===== src/rtl/shift_sequencer_pkg.sv =====
// shift_sequencer_pkg: shared state encoding and default sizes for the shift sequencer
package shift_sequencer_pkg;
  typedef enum logic [1:0] {IDLE, SHIFT, DONE} state_t;
  localparam int DEF_BW = 4;
  localparam int DEF_STEP = 2;
  localparam int DEF_AW = 8;
endpackage


===== src/rtl/shift_sequencer_shift_step.sv =====
// shift_step: one combinational left shift by d (0..STEP) with fill bit and MSB-out bit
module shift_step import shift_sequencer_pkg::*; #(
  parameter int BW = DEF_BW,
  parameter int STEP = DEF_STEP,
  parameter int DW = $clog2(STEP + 1)
) (
  input  logic [BW-1:0] x,
  input  logic [DW-1:0] d,
  input  logic          fin,
  input  logic          e_in,
  output logic [BW-1:0] y,
  output logic          e_out
);
  assign {e_out, y} = (BW + 1)'(({e_in, x, {BW{fin}}} << d) >> BW);
endmodule


===== src/rtl/shift_sequencer.sv =====
// shift_sequencer: round-robin two-requester multi-cycle left shifter with fill bit and handshake response
module shift_sequencer import shift_sequencer_pkg::*; #(
  parameter int BW = DEF_BW,
  parameter int STEP = DEF_STEP,
  parameter int AW = DEF_AW
) (
  input  logic          clk,
  input  logic          rst,
  input  logic          req0_valid,
  output logic          req0_ready,
  input  logic [BW-1:0] req0_a,
  input  logic [AW-1:0] req0_amt,
  input  logic          req0_fin,
  input  logic          req1_valid,
  output logic          req1_ready,
  input  logic [BW-1:0] req1_a,
  input  logic [AW-1:0] req1_amt,
  input  logic          req1_fin,
  output logic          rsp_valid,
  input  logic          rsp_ready,
  output logic [BW-1:0] rsp_y,
  output logic          rsp_e,
  output logic          rsp_id,
  output logic          busy
);
  localparam int DW = $clog2(STEP + 1);
  state_t state_q, state_d;
  logic ptr_q, ptr_d, id_q, id_d, fin_q, fin_d, e_q, e_d, e_s;
  logic [AW-1:0] rem_q, rem_d;
  logic [BW-1:0] work_q, work_d, work_s;
  logic [DW-1:0] d;
  logic grant, idle;
  assign idle = state_q == IDLE;
  assign grant = req0_valid && req1_valid ? ptr_q : req1_valid;
  assign req0_ready = !rst && idle && req0_valid && !grant;
  assign req1_ready = !rst && idle && req1_valid && grant;
  assign d = rem_q < AW'(STEP) ? DW'(rem_q) : DW'(STEP);
  shift_step #(.BW(BW), .STEP(STEP), .DW(DW)) u_step (
    .x(work_q),
    .d(d),
    .fin(fin_q),
    .e_in(e_q),
    .y(work_s),
    .e_out(e_s)
  );
  always_comb begin
    state_d = state_q;
    ptr_d = ptr_q;
    id_d = id_q;
    fin_d = fin_q;
    e_d = e_q;
    rem_d = rem_q;
    work_d = work_q;
    case (state_q)
      IDLE: if (req0_valid || req1_valid) begin
        ptr_d = !grant;
        id_d = grant;
        fin_d = grant ? req1_fin : req0_fin;
        rem_d = grant ? req1_amt : req0_amt;
        work_d = grant ? req1_a : req0_a;
        e_d = 1'b0;
        state_d = rem_d == '0 ? DONE : SHIFT;
      end
      SHIFT: begin
        work_d = work_s;
        e_d = e_s;
        rem_d = rem_q - AW'(d);
        state_d = rem_d == '0 ? DONE : SHIFT;
      end
      DONE: state_d = rsp_ready ? IDLE : DONE;
      default: state_d = IDLE;
    endcase
  end
  always_ff @(posedge clk) begin
    if (rst) begin
      state_q <= IDLE;
      ptr_q <= 1'b0;
      id_q <= 1'b0;
      fin_q <= 1'b0;
      e_q <= 1'b0;
      rem_q <= '0;
      work_q <= '0;
    end else begin
      state_q <= state_d;
      ptr_q <= ptr_d;
      id_q <= id_d;
      fin_q <= fin_d;
      e_q <= e_d;
      rem_q <= rem_d;
      work_q <= work_d;
    end
  end
  assign rsp_valid = state_q == DONE;
  assign busy = !idle;
  assign rsp_y = work_q;
  assign rsp_e = e_q;
  assign rsp_id = id_q;
endmodule

===== config.mk =====
export PLATFORM = asap7
export DESIGN_NAME = shift_sequencer
export DESIGN_NICKNAME = d
export VERILOG_FILES = /design/src/rtl/shift_sequencer_pkg.sv /design/src/rtl/shift_sequencer_shift_step.sv /design/src/rtl/shift_sequencer.sv
export SDC_FILE = /design/constraint.sdc
export NUM_CORES = 1
export LEC_CHECK = 0
export BUFFER_PORTS_ARGS = -buffer_cell BUFx2_ASAP7_75t_R
export CAP_MARGIN = 20
export CORE_ASPECT_RATIO = 1.25
export CORE_MARGIN = 3
export CORE_UTILIZATION = 30
export CORNER = BC
export DETAILED_ROUTE_END_ITERATION = 7
export PLACE_DENSITY = 0.5
export SYNTH_ARGS = -nofsm -noshare
export SYNTH_HDL_FRONTEND = slang
export SYNTH_HIERARCHICAL = 1
export SYNTH_MINIMUM_KEEP_SIZE = 0
export SYNTH_SLANG_ARGS = --single-unit

===== constraint.sdc =====
# times in ps, capacitances in fF
create_clock -name clk -period 245 [get_ports clk]
set_input_delay 49 -clock clk [delete_from_list [all_inputs] [get_ports clk]]
set_output_delay 49 -clock clk [all_outputs]
set_load 1 [all_outputs]

==> summary.md, run 1 <==
| Metric | Value |
|---|---|
| Status | `finished, final reports clean` |
| DR WL M3 | `286 um` |
| Most Frequent Cell on Critical Path | `AND2x2` |
| TritonCTS clock tree | `done` |
| HPWL Detailed | `515 um` |
| Hold path start | `rst` |
| Worst slew pin tran | `roughly 79 ps` |
| Fmax | `4.48 GHz` |
| Seq/Total Area, Yosys | `23.3%` |
| CTS buffer count | `3` |
| Synthesized area | `about 23 sq um` |
| Slowest stage delay, CP | `47 ps` |
| Initial DRC count | `33` |
| Comb pwr share | `56.1%` |
| Largest net degree at the start of global routing | `17` |
| Simple-gate area share of the yosys netlist | `32.7%` |
| Worst IR Drop VDD | `3000 uV` |
| WP data arrival | `174 ps` |
| Vias | `1872` |
| Largest cells by area after synthesis | `DFFHQNx1, AO21x1, OA211x2` |
| Worst r2r path cells | `7` |
| Adder-cell area share of the yosys netlist | `0%` |
| GRT overflow | `0` |
| Clock Tree Root | `BUFx2` |
| Final Hold Viols | `0` |
| Relative slew slack | `75.3%` |
| Count leader, synth | `INVx1` |
| # setup viols final | `0` |
| Sequential Power Share | `31.1%` |
| Resized Gates After CTS | `0` |
| Min Tclk post-route | `between 200 and 250 ps` |
| Worst r2r src | `rem_q[7]$_SDFFE_PP0P_` |
| FF-to-FF End | `rsp_y[2]$_SDFFE_PP0P_` |
| Yosys top cell area share | `between 20% and 30%` |
| Setup TNS | `0 ps` |
| Avg Cell Area, Syn | `0.116 sq um` |
| Top FF cell, synth | `DFFHQNx1` |
| Synth top cells by count | `INVx1, DFFHQNx1, AO21x1` |
| Routed wl M4 | `about 74 um` |
| R2R setup slack | `25 ps` |
| TritonRoute pass-1 iters | `3` |
| Slew Viols, Final | `0` |
| Clk_skew | `2.60 ps` |
| FP Rows | `35` |
| Sw Share | `39.5%` |
| Final Net Count | `roughly 270` |
| Pwr Total | `512 uW` |
| Number of diodes | `0` |
| Cells on Worst Hold Path | `2` |
| M2 WL | `220 um` |
| Die height | `15.7 um` |
| Net Sw Power | `202 uW` |
| Syn_nets | `between 200 and 250` |
| Drt wl/cell | `roughly 2.0 um` |
| Pwr/cell area | `18800 nW/um^2` |
| # IOs | `41` |
| CP required | `196 ps` |
| CTS Hold Buffers Added | `0` |
| Drt via density | `6.16` |
| Yosys cell types | `39` |
| CTS Sinks | `18` |
| Placer Congestion | `0.543` |
| Clock Path Buffers | `2` |
| Ys async rst share | `0%` |
| Final worst-path cycle share | `91.1%` |
| DRC | `0` |
| Compound-Gate Fraction of Synth Area | `approximately a third` |
| First-pass GRT wire length | `940 um` |
| CP startpoint kind | `register` |
| Vias in the first global route | `1819` |
| All-layer global routing usage | `3.38%` |
| RSZ-0062 raised after global routing | `false` |
| WS Path Type | `reg2out` |
| Final WL | `615 um` |
| Die area | `216 sq um` |
| Xor and xnor fraction of the mapped netlist area | `0%` |
| Nature of the critical path endpoint | `primary output` |
| Synth Register Bits | `18` |
| Clock slew at reported path FFs | `26 ps` |
| Slowest CP cell | `DFFHQNx1` |
| CP startpoint | `ptr_q$_SDFFE_PP0P_` |
| Internal cell power | `310 uW` |
| Clock latency on the worst-skew pair | `between 30 and 40 ps` |
| Clock Power Share | `12.7%` |
| Core ar. | `about 73 sq um` |
| Largest family of logic cells by synthesized area | `compound AO/OA/AOI/OAI gates` |
| Hold endpoint | `rem_q[5]$_SDFFE_PP0P_` |
| Cells after Synth | `194` |
| Top fanout value on the critical path | `12` |
| Max_cap viols | `0` |
| Synth-to-layout area growth | `20.6%` |
| Cell taking the most area after synthesis | `DFFHQNx1` |
| HP Class | `in2reg` |
| Ys Warns | `33` |
| Share of post-route cells with drive strength above 1 | `47.0%` |
| Die W | `around 14 um` |
| Initial Utilization | `30.9%` |
| LEAKAGE | `roughly 0.017 uW` |
| CTS H-tree depth | `1` |
| Routed Antenna Nets | `0` |
| Post-CTS Setup Bufs | `0` |
| Worst path cell trace | `NAND2x1, AND2x2, AND2x2, BUFx2` |
| PortBufs | `40` |
-- cells in the final DEF, fill, tap and decap left out, types with 3 or more instances in the layout --
master and instances:
DFFHQNx1 18, AND2x2 11, NAND2x1 9, AND5x1 3, OA211x2 12, AO221x1 3, OA21x2 10, AOI21x1 7
BUFx3 8, INVx1 20, AND4x1 3, AO32x1 7, OR4x1 3, AND3x1 15, OR2x2 6, AO21x1 16
BUFx2 43, NOR2x1 11
-- power groups by stage --
stage	Clock (uW)	Sequential, uW	Combinational (uW)
finish	65.2	159	287
global route	69.2	161	302
floorplan	0	163	250
CTS	66.2	159	289
detailed placement	0	164	288
global placement	0	164	290
-- how the worst max path moves through the flow --
stage                            end  slack, ps  depth (start not counted)
2_1_floorplan  rsp_y[1]$_SDFFE_PP0P_         28                          8
3_3_place_gp   rsp_y[2]$_SDFFE_PP0P_         25                          7
3_5_place_dp   rsp_y[2]$_SDFFE_PP0P_         23                          7
4_1_cts                   req1_ready         21                          4
5_1_grt                   req1_ready         15                          4
6_report                  req1_ready         22                          4
-- state kept, by name (all words and copies together) (netlist names) --
signal,count
state_q,2
fin_q,1
rem_q,8
rsp_e,1
rsp_y,4
rsp_id,1
ptr_q,1
-- metrics by stage --
step           hold slack, ps  area (sq um)  util [%]  std cells  setup slack [ps]
5_1_grt                  28.8          27.2      37.3        304              15.2
6_report                 28.7          27.2      37.3        304              21.8
3_5_place_dp             47.3          26.9      36.8        300              23.5
4_1_cts                  28.9          27.2      37.3        304              21.1
3_3_place_gp             45.9          26.9      36.8        300              24.9
2_1_floorplan            44.5          22.5         -        194              27.6
-- cells by family after synthesis --
family / count (synthesis)
buffers and inverters: 35
DFF: 18
AOI/OAI and AO/OA: 66
and+or+nand+nor: 75
-- metal layers --
metal | vias to the layer above | share of wire [%] | GRT usage, %
M6 | 0 | 0 | 0
M1 | 779 | - | -
M5 | 0 | 5.4 | 1.66
M2 | 984 | 36 | 6.07
M3 | 86 | 47 | 6.81
M4 | 23 | 12 | 1.98
M7 | - | 0 | 0
-- critical path: cells and delay by family, from the launching register on --
kind | cells | cell delay (ps)
buffers and inverters | 1 | 13
DFF | 1 | 47
and+or+nand+nor | 3 | 79
-- area by class of cell --
cell class	instances	area (sq um)
Fill cell	396	45.8
Multi-Input combinational cell	141	14.9
Sequential cell	18	5.25
Timing Repair Buffer	48	3.62
Tap cell	70	2.04
Inverter	23	1.08
Clock buffer	4	0.335
Power figures use the tool's default switching activity.
==> run 2: changes to the inputs <==
Settings changed: ABC_AREA from default to 1, GPL_ROUTABILITY_DRIVEN from default to 0, PLACE_DENSITY 0.5 to 0.49.
==> run 2 against run 1 <==
  * Hold slack worse by 4.9 ps
  * Combinational power decreased by 7.0%
  * Via count up 0.69%
  * Sequential share of layout area shrank 2.3 points
  * Cell count is 13% higher
  * Final area rose by 13%
  * Synthesized cell count grew 16%
  * Synthesized area up 13%
  * Critical endpoint is now rsp_y[2]$_SDFFE_PP0P_
  * Highest routed layer unchanged
==> summary.md, run 2 <==
| Metric | Value |
|---|---|
| Final WL | `592 um (-3.7%)` |
| Fmax | `4.45 GHz (-0.72%)` |
| Seq. cell area | `5.25 sq um (unchanged)` |
| Syn_nets | `257 (+14%)` |
| Cells after Synth | `226 (+16%)` |
| Sw Share | `42.5% (+3.0 points)` |
| Count leader, synth | `INVx1` |
| Top fanout value on the critical path | `10 (-2)` |
| Clock Tree Root | `BUFx2` |
| R2R setup slack | `20 ps (-5 ps)` |
| Synth top cells by count | `INVx1, NOR2x1, NAND2x1` |
| Largest Register | `rem_q` |
| Share of post-route cells with drive strength above 1 | `39.9% (-7.2 points)` |
| Seq/Total Area, Yosys | `20.6% (-2.7 points)` |
| LEAKAGE | `0.0187 uW (+12%)` |
| Worst IR Drop VDD | `2810 uV (-6.6%)` |
| Net Sw Power | `201 uW (-0.30%)` |
| Commonest non-fill, non-tap cell in the layout | `BUFx2` |
| TritonCTS clock tree | `done` |
| CP startpoint | `rem_q[5]$_SDFFE_PP0P_` |
| Clk_skew | `2.73 ps (+0.132 ps)` |
| Worst Slack Setup Final | `20.2 ps (-1.63 ps)` |
| Hold path start | `rst` |
| Final Net Count | `303 (+14%)` |
| CTS Hold Buffers Added | `0 (unchanged)` |
| Cell taking the most area after synthesis | `DFFHQNx1` |
| Ys Warns | `33 (unchanged)` |
| Final Hold Viols | `0 (unchanged)` |
| HP Class | `in2reg` |
| CTS buffer count | `3 (unchanged)` |
| TritonRoute pass-1 iters | `2 (-1)` |
| Internal cell power | `273 uW (-12%)` |
| Die height | `16.3 um (+3.9%)` |
| Fillers | `441 (+11%)` |
| Worst r2r src | `rem_q[5]$_SDFFE_PP0P_` |
| Yosys cell types | `26 (-33%)` |
| Ys async rst share | `0% (unchanged)` |
| Multi-input logic area | `17.7 sq um (+19%)` |
| WP data arrival | `261 ps (+87 ps)` |
| Clock Path Buffers | `2 (unchanged)` |
| Relative slew slack | `78.7% (+3.4 points)` |
| Drt via density | `5.46 (-11%)` |
| All-layer global routing usage | `3.13% (-0.25 points)` |
| Die W | `14.2 um (+3.6%)` |
| Synthesized area | `25.5 sq um (+13%)` |
| Worst slew pin tran | `68.2 ps (-10.8 ps)` |
| CP startpoint kind | `register` |
| Largest net degree at the start of global routing | `16 (-1)` |
| Pwr/cell area | `15400 nW/um^2 (-18%)` |
| Max_cap viols | `0 (unchanged)` |
| PortBufs | `40 (unchanged)` |
| Post-CTS Setup Bufs | `0 (unchanged)` |
| # IOs | `41 (unchanged)` |
| Yosys top cell area share | `20.6% (-2.7 points)` |
| GRT overflow | `0 (unchanged)` |
| Slew Viols, Final | `0 (unchanged)` |
| Cells on Worst Hold Path | `2 (unchanged)` |
| Synth-to-layout area growth | `21.1%` |
| WS Path Type | `reg2reg` |
| CP required | `281 ps (+85 ps)` |
| Initial DRC count | `67 (+100%)` |
| # setup viols final | `0 (unchanged)` |
| Comb pwr share | `56.4% (+0.3 points)` |
| Setup TNS | `0 ps (unchanged)` |
| RSZ-0062 raised after global routing | `false` |
| Status | `finished, final reports clean` |
| Sequential Power Share | `29.8% (-1.3 points)` |
| Clock latency on the worst-skew pair | `35 ps (about the same)` |
| Vias in the first global route | `1828 (+0.49%)` |
| Number of diodes | `0 (unchanged)` |
| Worst r2r path cells | `9 (+2)` |
| Avg Cell Area, Syn | `0.113 sq um (-3.0%)` |
| Dpl ws | `17.4 ps (-6.10 ps)` |
| Max reg flops | `8 (unchanged)` |
| CTS H-tree depth | `1 (unchanged)` |
| FF-to-FF End | `rsp_y[2]$_SDFFE_PP0P_` |
| First-pass GRT wire length | `908 um (-3.4%)` |
| Hold endpoint | `ptr_q$_SDFFE_PP0P_` |
| CTS Sinks | `18 (unchanged)` |
| Top FF cell, synth | `DFFHQNx1` |
| DRC | `0 (unchanged)` |
| Routed Antenna Nets | `0 (unchanged)` |
| Most frequent cells in the layout | `BUFx2, INVx1, NOR2x1` |
| Initial Utilization | `31.1% (+0.17 points)` |
| HPWL Detailed | `515 um (+0.17%)` |
| Clock Power Share | `13.8% (+1.1 points)` |
| Min Tclk post-route | `225 ps (+1.63 ps)` |
| FP Rows | `37 (+5.7%)` |
| Largest cells by area after synthesis | `DFFHQNx1, NOR2x1, NAND2x1` |
| Resized Gates After CTS | `0 (unchanged)` |
| Core ar. | `82.0 sq um (+12%)` |
| Final worst-path cycle share | `91.8% (+0.66 points)` |
| Synth Register Bits | `18 (unchanged)` |
| Die area | `232 sq um (+7.6%)` |
| Drt wl/cell | `1.72 um (-15%)` |
| Clock slew at reported path FFs | `26 ps (about the same)` |
| Nature of the critical path endpoint | `register` |
| Vias | `1885 (+0.69%)` |
run 2: changes by cell type after synthesis, sizes merged, moves of 10 or more:
| cell | previous run | this run |
|---|---|---|
| INV | 23 | 33 |
| AND3 | 16 | 6 |
| NOR2 | 13 | 28 |
| NAND2 | 11 | 35 |
| OAI21 | 2 | 16 |
run 2: cell type report:
class,instances,area share (%)
flip-flops and latches,18,17.0
inverters,33,4.82
clock buffers,4,1.09
repair buffers,51,12.6
well taps,74,7.00
multi-input cells,165,57.5
run 2: cells by family after synthesis:
logic type	after synthesis	synth area share (%)
and+or+nand+nor	95	39.6
AOI/OAI and AO/OA	68	28.7
buffers and inverters	43	9.79
DFF	18	20.6
xor gates and xnor gates	2	1.26
run 2: critical path, stage by stage, from the launching register on:
cell and delay, ps:
DFFHQNx1 45, NAND2x1 23, NOR2x2 23, NAND2x2 15, NOR2x1 32, AND2x4 28
OAI21x1 13, NAND2x2 6, AO32x1 22, OA21x2 16
run 2: worst max path at each step:
stage                                        to  slack [ps]  cells past startpoint
after floorplan           rsp_y[2]$_SDFFE_PP0P_          32                     10
after global placement    rsp_y[2]$_SDFFE_PP0P_          19                      9
after detailed placement  rsp_y[2]$_SDFFE_PP0P_          17                      9
after CTS                            req1_ready          19                      5
after global routing      rsp_y[2]$_SDFFE_PP0P_           9                      9
final                     rsp_y[2]$_SDFFE_PP0P_          20                      9
run 2: power by group through the flow:
stage / Combinational (uW) / Sequential [uW] / Clock, uW
2_1_floorplan: 227 / 146 / 0
3_3_place_gp: 270 / 146 / 0
3_5_place_dp: 270 / 146 / 0
4_1_cts: 270 / 142 / 66.7
5_1_grt: 282 / 143 / 68.9
6_report: 267 / 142 / 65.4
run 2: through the flow:
| stage | cells | util [%] | hold slack, ps | instance area [sq um] | power, uW |
|---|---|---|---|---|---|
| floorplan | 226 | - | 44.3 | 25.5 | 373 |
| global placement | 341 | 37.2 | 50.7 | 30.5 | 416 |
| detailed placement | 341 | 37.2 | 51.0 | 30.5 | 416 |
| CTS | 345 | 37.6 | 23.4 | 30.8 | 479 |
| global route | 345 | 37.6 | 24.6 | 30.8 | 494 |
| finish | 345 | 37.6 | 23.8 | 30.8 | 474 |
run 2: metal layers:
layer | part of all wire, % | global-route usage [%] | routed length (um)
M4 | 15 | 2.61 | 88
M6 | 0 | 0 | 0
M2 | 35 | 5.82 | 205
M7 | 0 | 0 | 0
M5 | 6.3 | 1.44 | 37
M3 | 44 | 5.63 | 261
==> run 3: changes to the inputs <==
--- a/config.mk
+++ b/config.mk
@@ -21,2 +21,3 @@
 export SYNTH_MINIMUM_KEEP_SIZE = 0
 export SYNTH_SLANG_ARGS = --single-unit
+export TNS_END_PERCENT = 50
==> constraint.sdc (replaced) <==
# times in ps, capacitances in fF
create_clock -name clk -period 245 [get_ports clk]
set_input_delay 36.75 -clock clk [delete_from_list [all_inputs] [get_ports clk]]
set_output_delay 36.75 -clock clk [all_outputs]
set_load 1 [all_outputs]
==> run 3 against run 2 <==
  * Count of clock-buffer cells in the layout decreased by 1
  * Register-to-register slack about the same
  * Clock power decreased by 19%
  * Sequential share of layout area increased by 0.16 points
  * Clock skew decreased by 0.12 ps
  * Total power decreased by 3.1%
  * Critical path type is now reg2out
  * Highest routed layer unchanged
==> summary.md, run 3 (synthesized netlist as in run 2, its figures left out) <==
| Metric | Value |
|---|---|
| # setup viols final | `0 (unchanged)` |
| Core ar. | `82.0 sq um (unchanged)` |
| Clk_skew | `2.61 ps (-0.120 ps)` |
| First-pass GRT wire length | `923 um (+1.7%)` |
| RSZ-0062 raised after global routing | `false` |
| Dpl ws | `16.2 ps (-1.16 ps)` |
| FP Rows | `37 (unchanged)` |
| CP bufs+invs | `1 (+1)` |
| GRT overflow | `0 (unchanged)` |
| TritonRoute pass-1 iters | `3 (+1)` |
| Min Tclk post-route | `233 ps (+8.54 ps)` |
| Clock Path Buffers | `2 (unchanged)` |
| WHS | `11.6 ps (-12.2 ps)` |
| Pwr/cell area | `15000 nW/um^2 (-2.2%)` |
| Clock slew at reported path FFs | `24 ps (-2 ps)` |
| Nature of the critical path endpoint | `primary output` |
| Worst IR Drop VDD | `2860 uV (+1.9%)` |
| Slowest stage delay, CP | `49 ps (+4 ps)` |
| Number of diodes | `0 (unchanged)` |
| Resized Gates After CTS | `0 (unchanged)` |
| Final Net Count | `301 (-0.66%)` |
| CP startpoint kind | `register` |
| Clock latency on the worst-skew pair | `34 ps (about the same)` |
| Clock Tree Root | `BUFx2` |
| Vias in the first global route | `1827 (-0.055%)` |
| Sw Share | `43.1% (+0.68 points)` |
| Initial Utilization | `31.1% (unchanged)` |
| Placed insts | `339 (-0.59%)` |
| Largest Register | `rem_q` |
| Initial DRC count | `31 (-54%)` |
| Share of post-route cells with drive strength above 1 | `39.2% (-0.67 points)` |
| Top fanout value on the critical path | `12 (+2)` |
| Slowest CP cell | `DFFHQNx1` |
| Largest net degree at the start of global routing | `14 (-2)` |
| DRC | `0 (unchanged)` |
| # IOs | `41 (unchanged)` |
| Routed wl M4 | `85 um (-3.4%)` |
| CTS buffer count | `3 (unchanged)` |
| CTS Hold Buffers Added | `0 (unchanged)` |
| Area post-placement | `30.3 sq um (-0.57%)` |
| M2 WL | `206 um (+0.49%)` |
| Net Sw Power | `198 uW (-1.5%)` |
| Setup TNS | `0 ps (unchanged)` |
| Vias | `1821 (-3.4%)` |
| LEAKAGE | `0.0184 uW (-1.4%)` |
| Final Hold Viols | `0 (unchanged)` |
| Most frequent cells in the layout | `BUFx2, INVx1, NOR2x1` |
| Die height | `16.3 um (unchanged)` |
| Most Frequent Cell on Critical Path | `NAND2x2` |
| Status | `finished, final reports clean` |
| Sequential Power Share | `31.0% (+1.2 points)` |
| Final WL | `587 um (-0.84%)` |
| Synth-to-layout area growth | `19.9%` |
| Post-CTS Setup Bufs | `0 (unchanged)` |
| HPWL Detailed | `516 um (about the same)` |
| Max_cap viols | `0 (unchanged)` |
| Die area | `232 sq um (unchanged)` |
| WP data arrival | `197 ps (-64 ps)` |
| CTS Sinks | `18 (unchanged)` |
| Final worst-path cycle share | `95.3% (+3.5 points)` |
| DR WL M3 | `257 um (-1.5%)` |
| Final Non-Filler Cells | `342 (-0.87%)` |
| Slew Viols, Final | `0 (unchanged)` |
| Worst Slack Setup Final | `11.6 ps (-8.54 ps)` |
| HP Class | `in2reg` |
| Drt wl/cell | `1.72 um (about the same)` |
| Top delay family on crit path | `simple AND/OR/NAND/NOR gates` |
| CP required | `208 ps (-73 ps)` |
| Worst path cell trace | `NAND2x2, NAND2x2, NOR2x1, AND2x2, BUFx2` |
| All-layer global routing usage | `3.14% (+0.012 points)` |
| Fin area | `30.5 sq um (-0.95%)` |
| Fmax | `4.28 GHz (-3.7%)` |
| PortBufs | `40 (unchanged)` |
| TritonCTS clock tree | `done` |
| Routed Antenna Nets | `0 (unchanged)` |
| Relative slew slack | `78.3% (-0.36 points)` |
| Clock Power Share | `11.6% (-2.2 points)` |
| R2R setup slack | `20 ps (about the same)` |
| Die W | `14.2 um (unchanged)` |
| CTS H-tree depth | `1 (unchanged)` |
| Drt via density | `5.32 (-2.5%)` |
| Max reg flops | `8 (unchanged)` |
| Commonest non-fill, non-tap cell in the layout | `BUFx2` |
| Internal cell power | `261 uW (-4.2%)` |
| Worst slew pin tran | `69.3 ps (+1.15 ps)` |
| Comb pwr share | `57.4% (+1.0 points)` |
| WS Path Type | `reg2out` |
## run 3: power groups by stage
stage                     registers [uW]  logic [uW]  clock network (uW)
final                                142         264                53.2
after global placement               147         267                   0
after detailed placement             147         267                   0
after CTS                            143         267                54.5
after floorplan                      146         227                   0
after global routing                 143         279                58.7
## run 3: final timing paths
kind	startpoint	end	depth (start not counted)
hold / removal	rst	ptr_q$_SDFFE_PP0P_	2
setup / recovery	ptr_q$_SDFFE_PP0P_	req1_ready	5
hold reg to reg	ptr_q$_SDFFE_PP0P_	ptr_q$_SDFFE_PP0P_	1
setup reg to reg	rem_q[7]$_SDFFE_PP0P_	rsp_y[2]$_SDFFE_PP0P_	9
## run 3: final cells by class
cell class / instances / area, sq um
Clock buffer: 3 / 0.219
Inverter: 33 / 1.49
Multi-Input combinational cell: 165 / 17.7
Fill cell: 440 / 51.5
Timing Repair Buffer: 49 / 3.70
Sequential cell: 18 / 5.25
Tap cell: 74 / 2.16
## run 3: metal layers
layer | part of all wire, % | track usage (%) | up-vias
M7 | 0 | 0 | -
M6 | 0 | 0 | 0
M5 | 6.1 | 1.44 | 0
M4 | 14 | 2.61 | 17
M3 | 44 | 5.71 | 68
M2 | 35 | 5.79 | 919
M1 | - | - | 817
## run 3: through the flow
step | power (uW) | util (%)
2_1_floorplan | 373 | -
3_3_place_gp | 414 | 37.0
3_5_place_dp | 414 | 37.0
4_1_cts | 464 | 37.3
5_1_grt | 481 | 37.3
6_report | 460 | 37.3
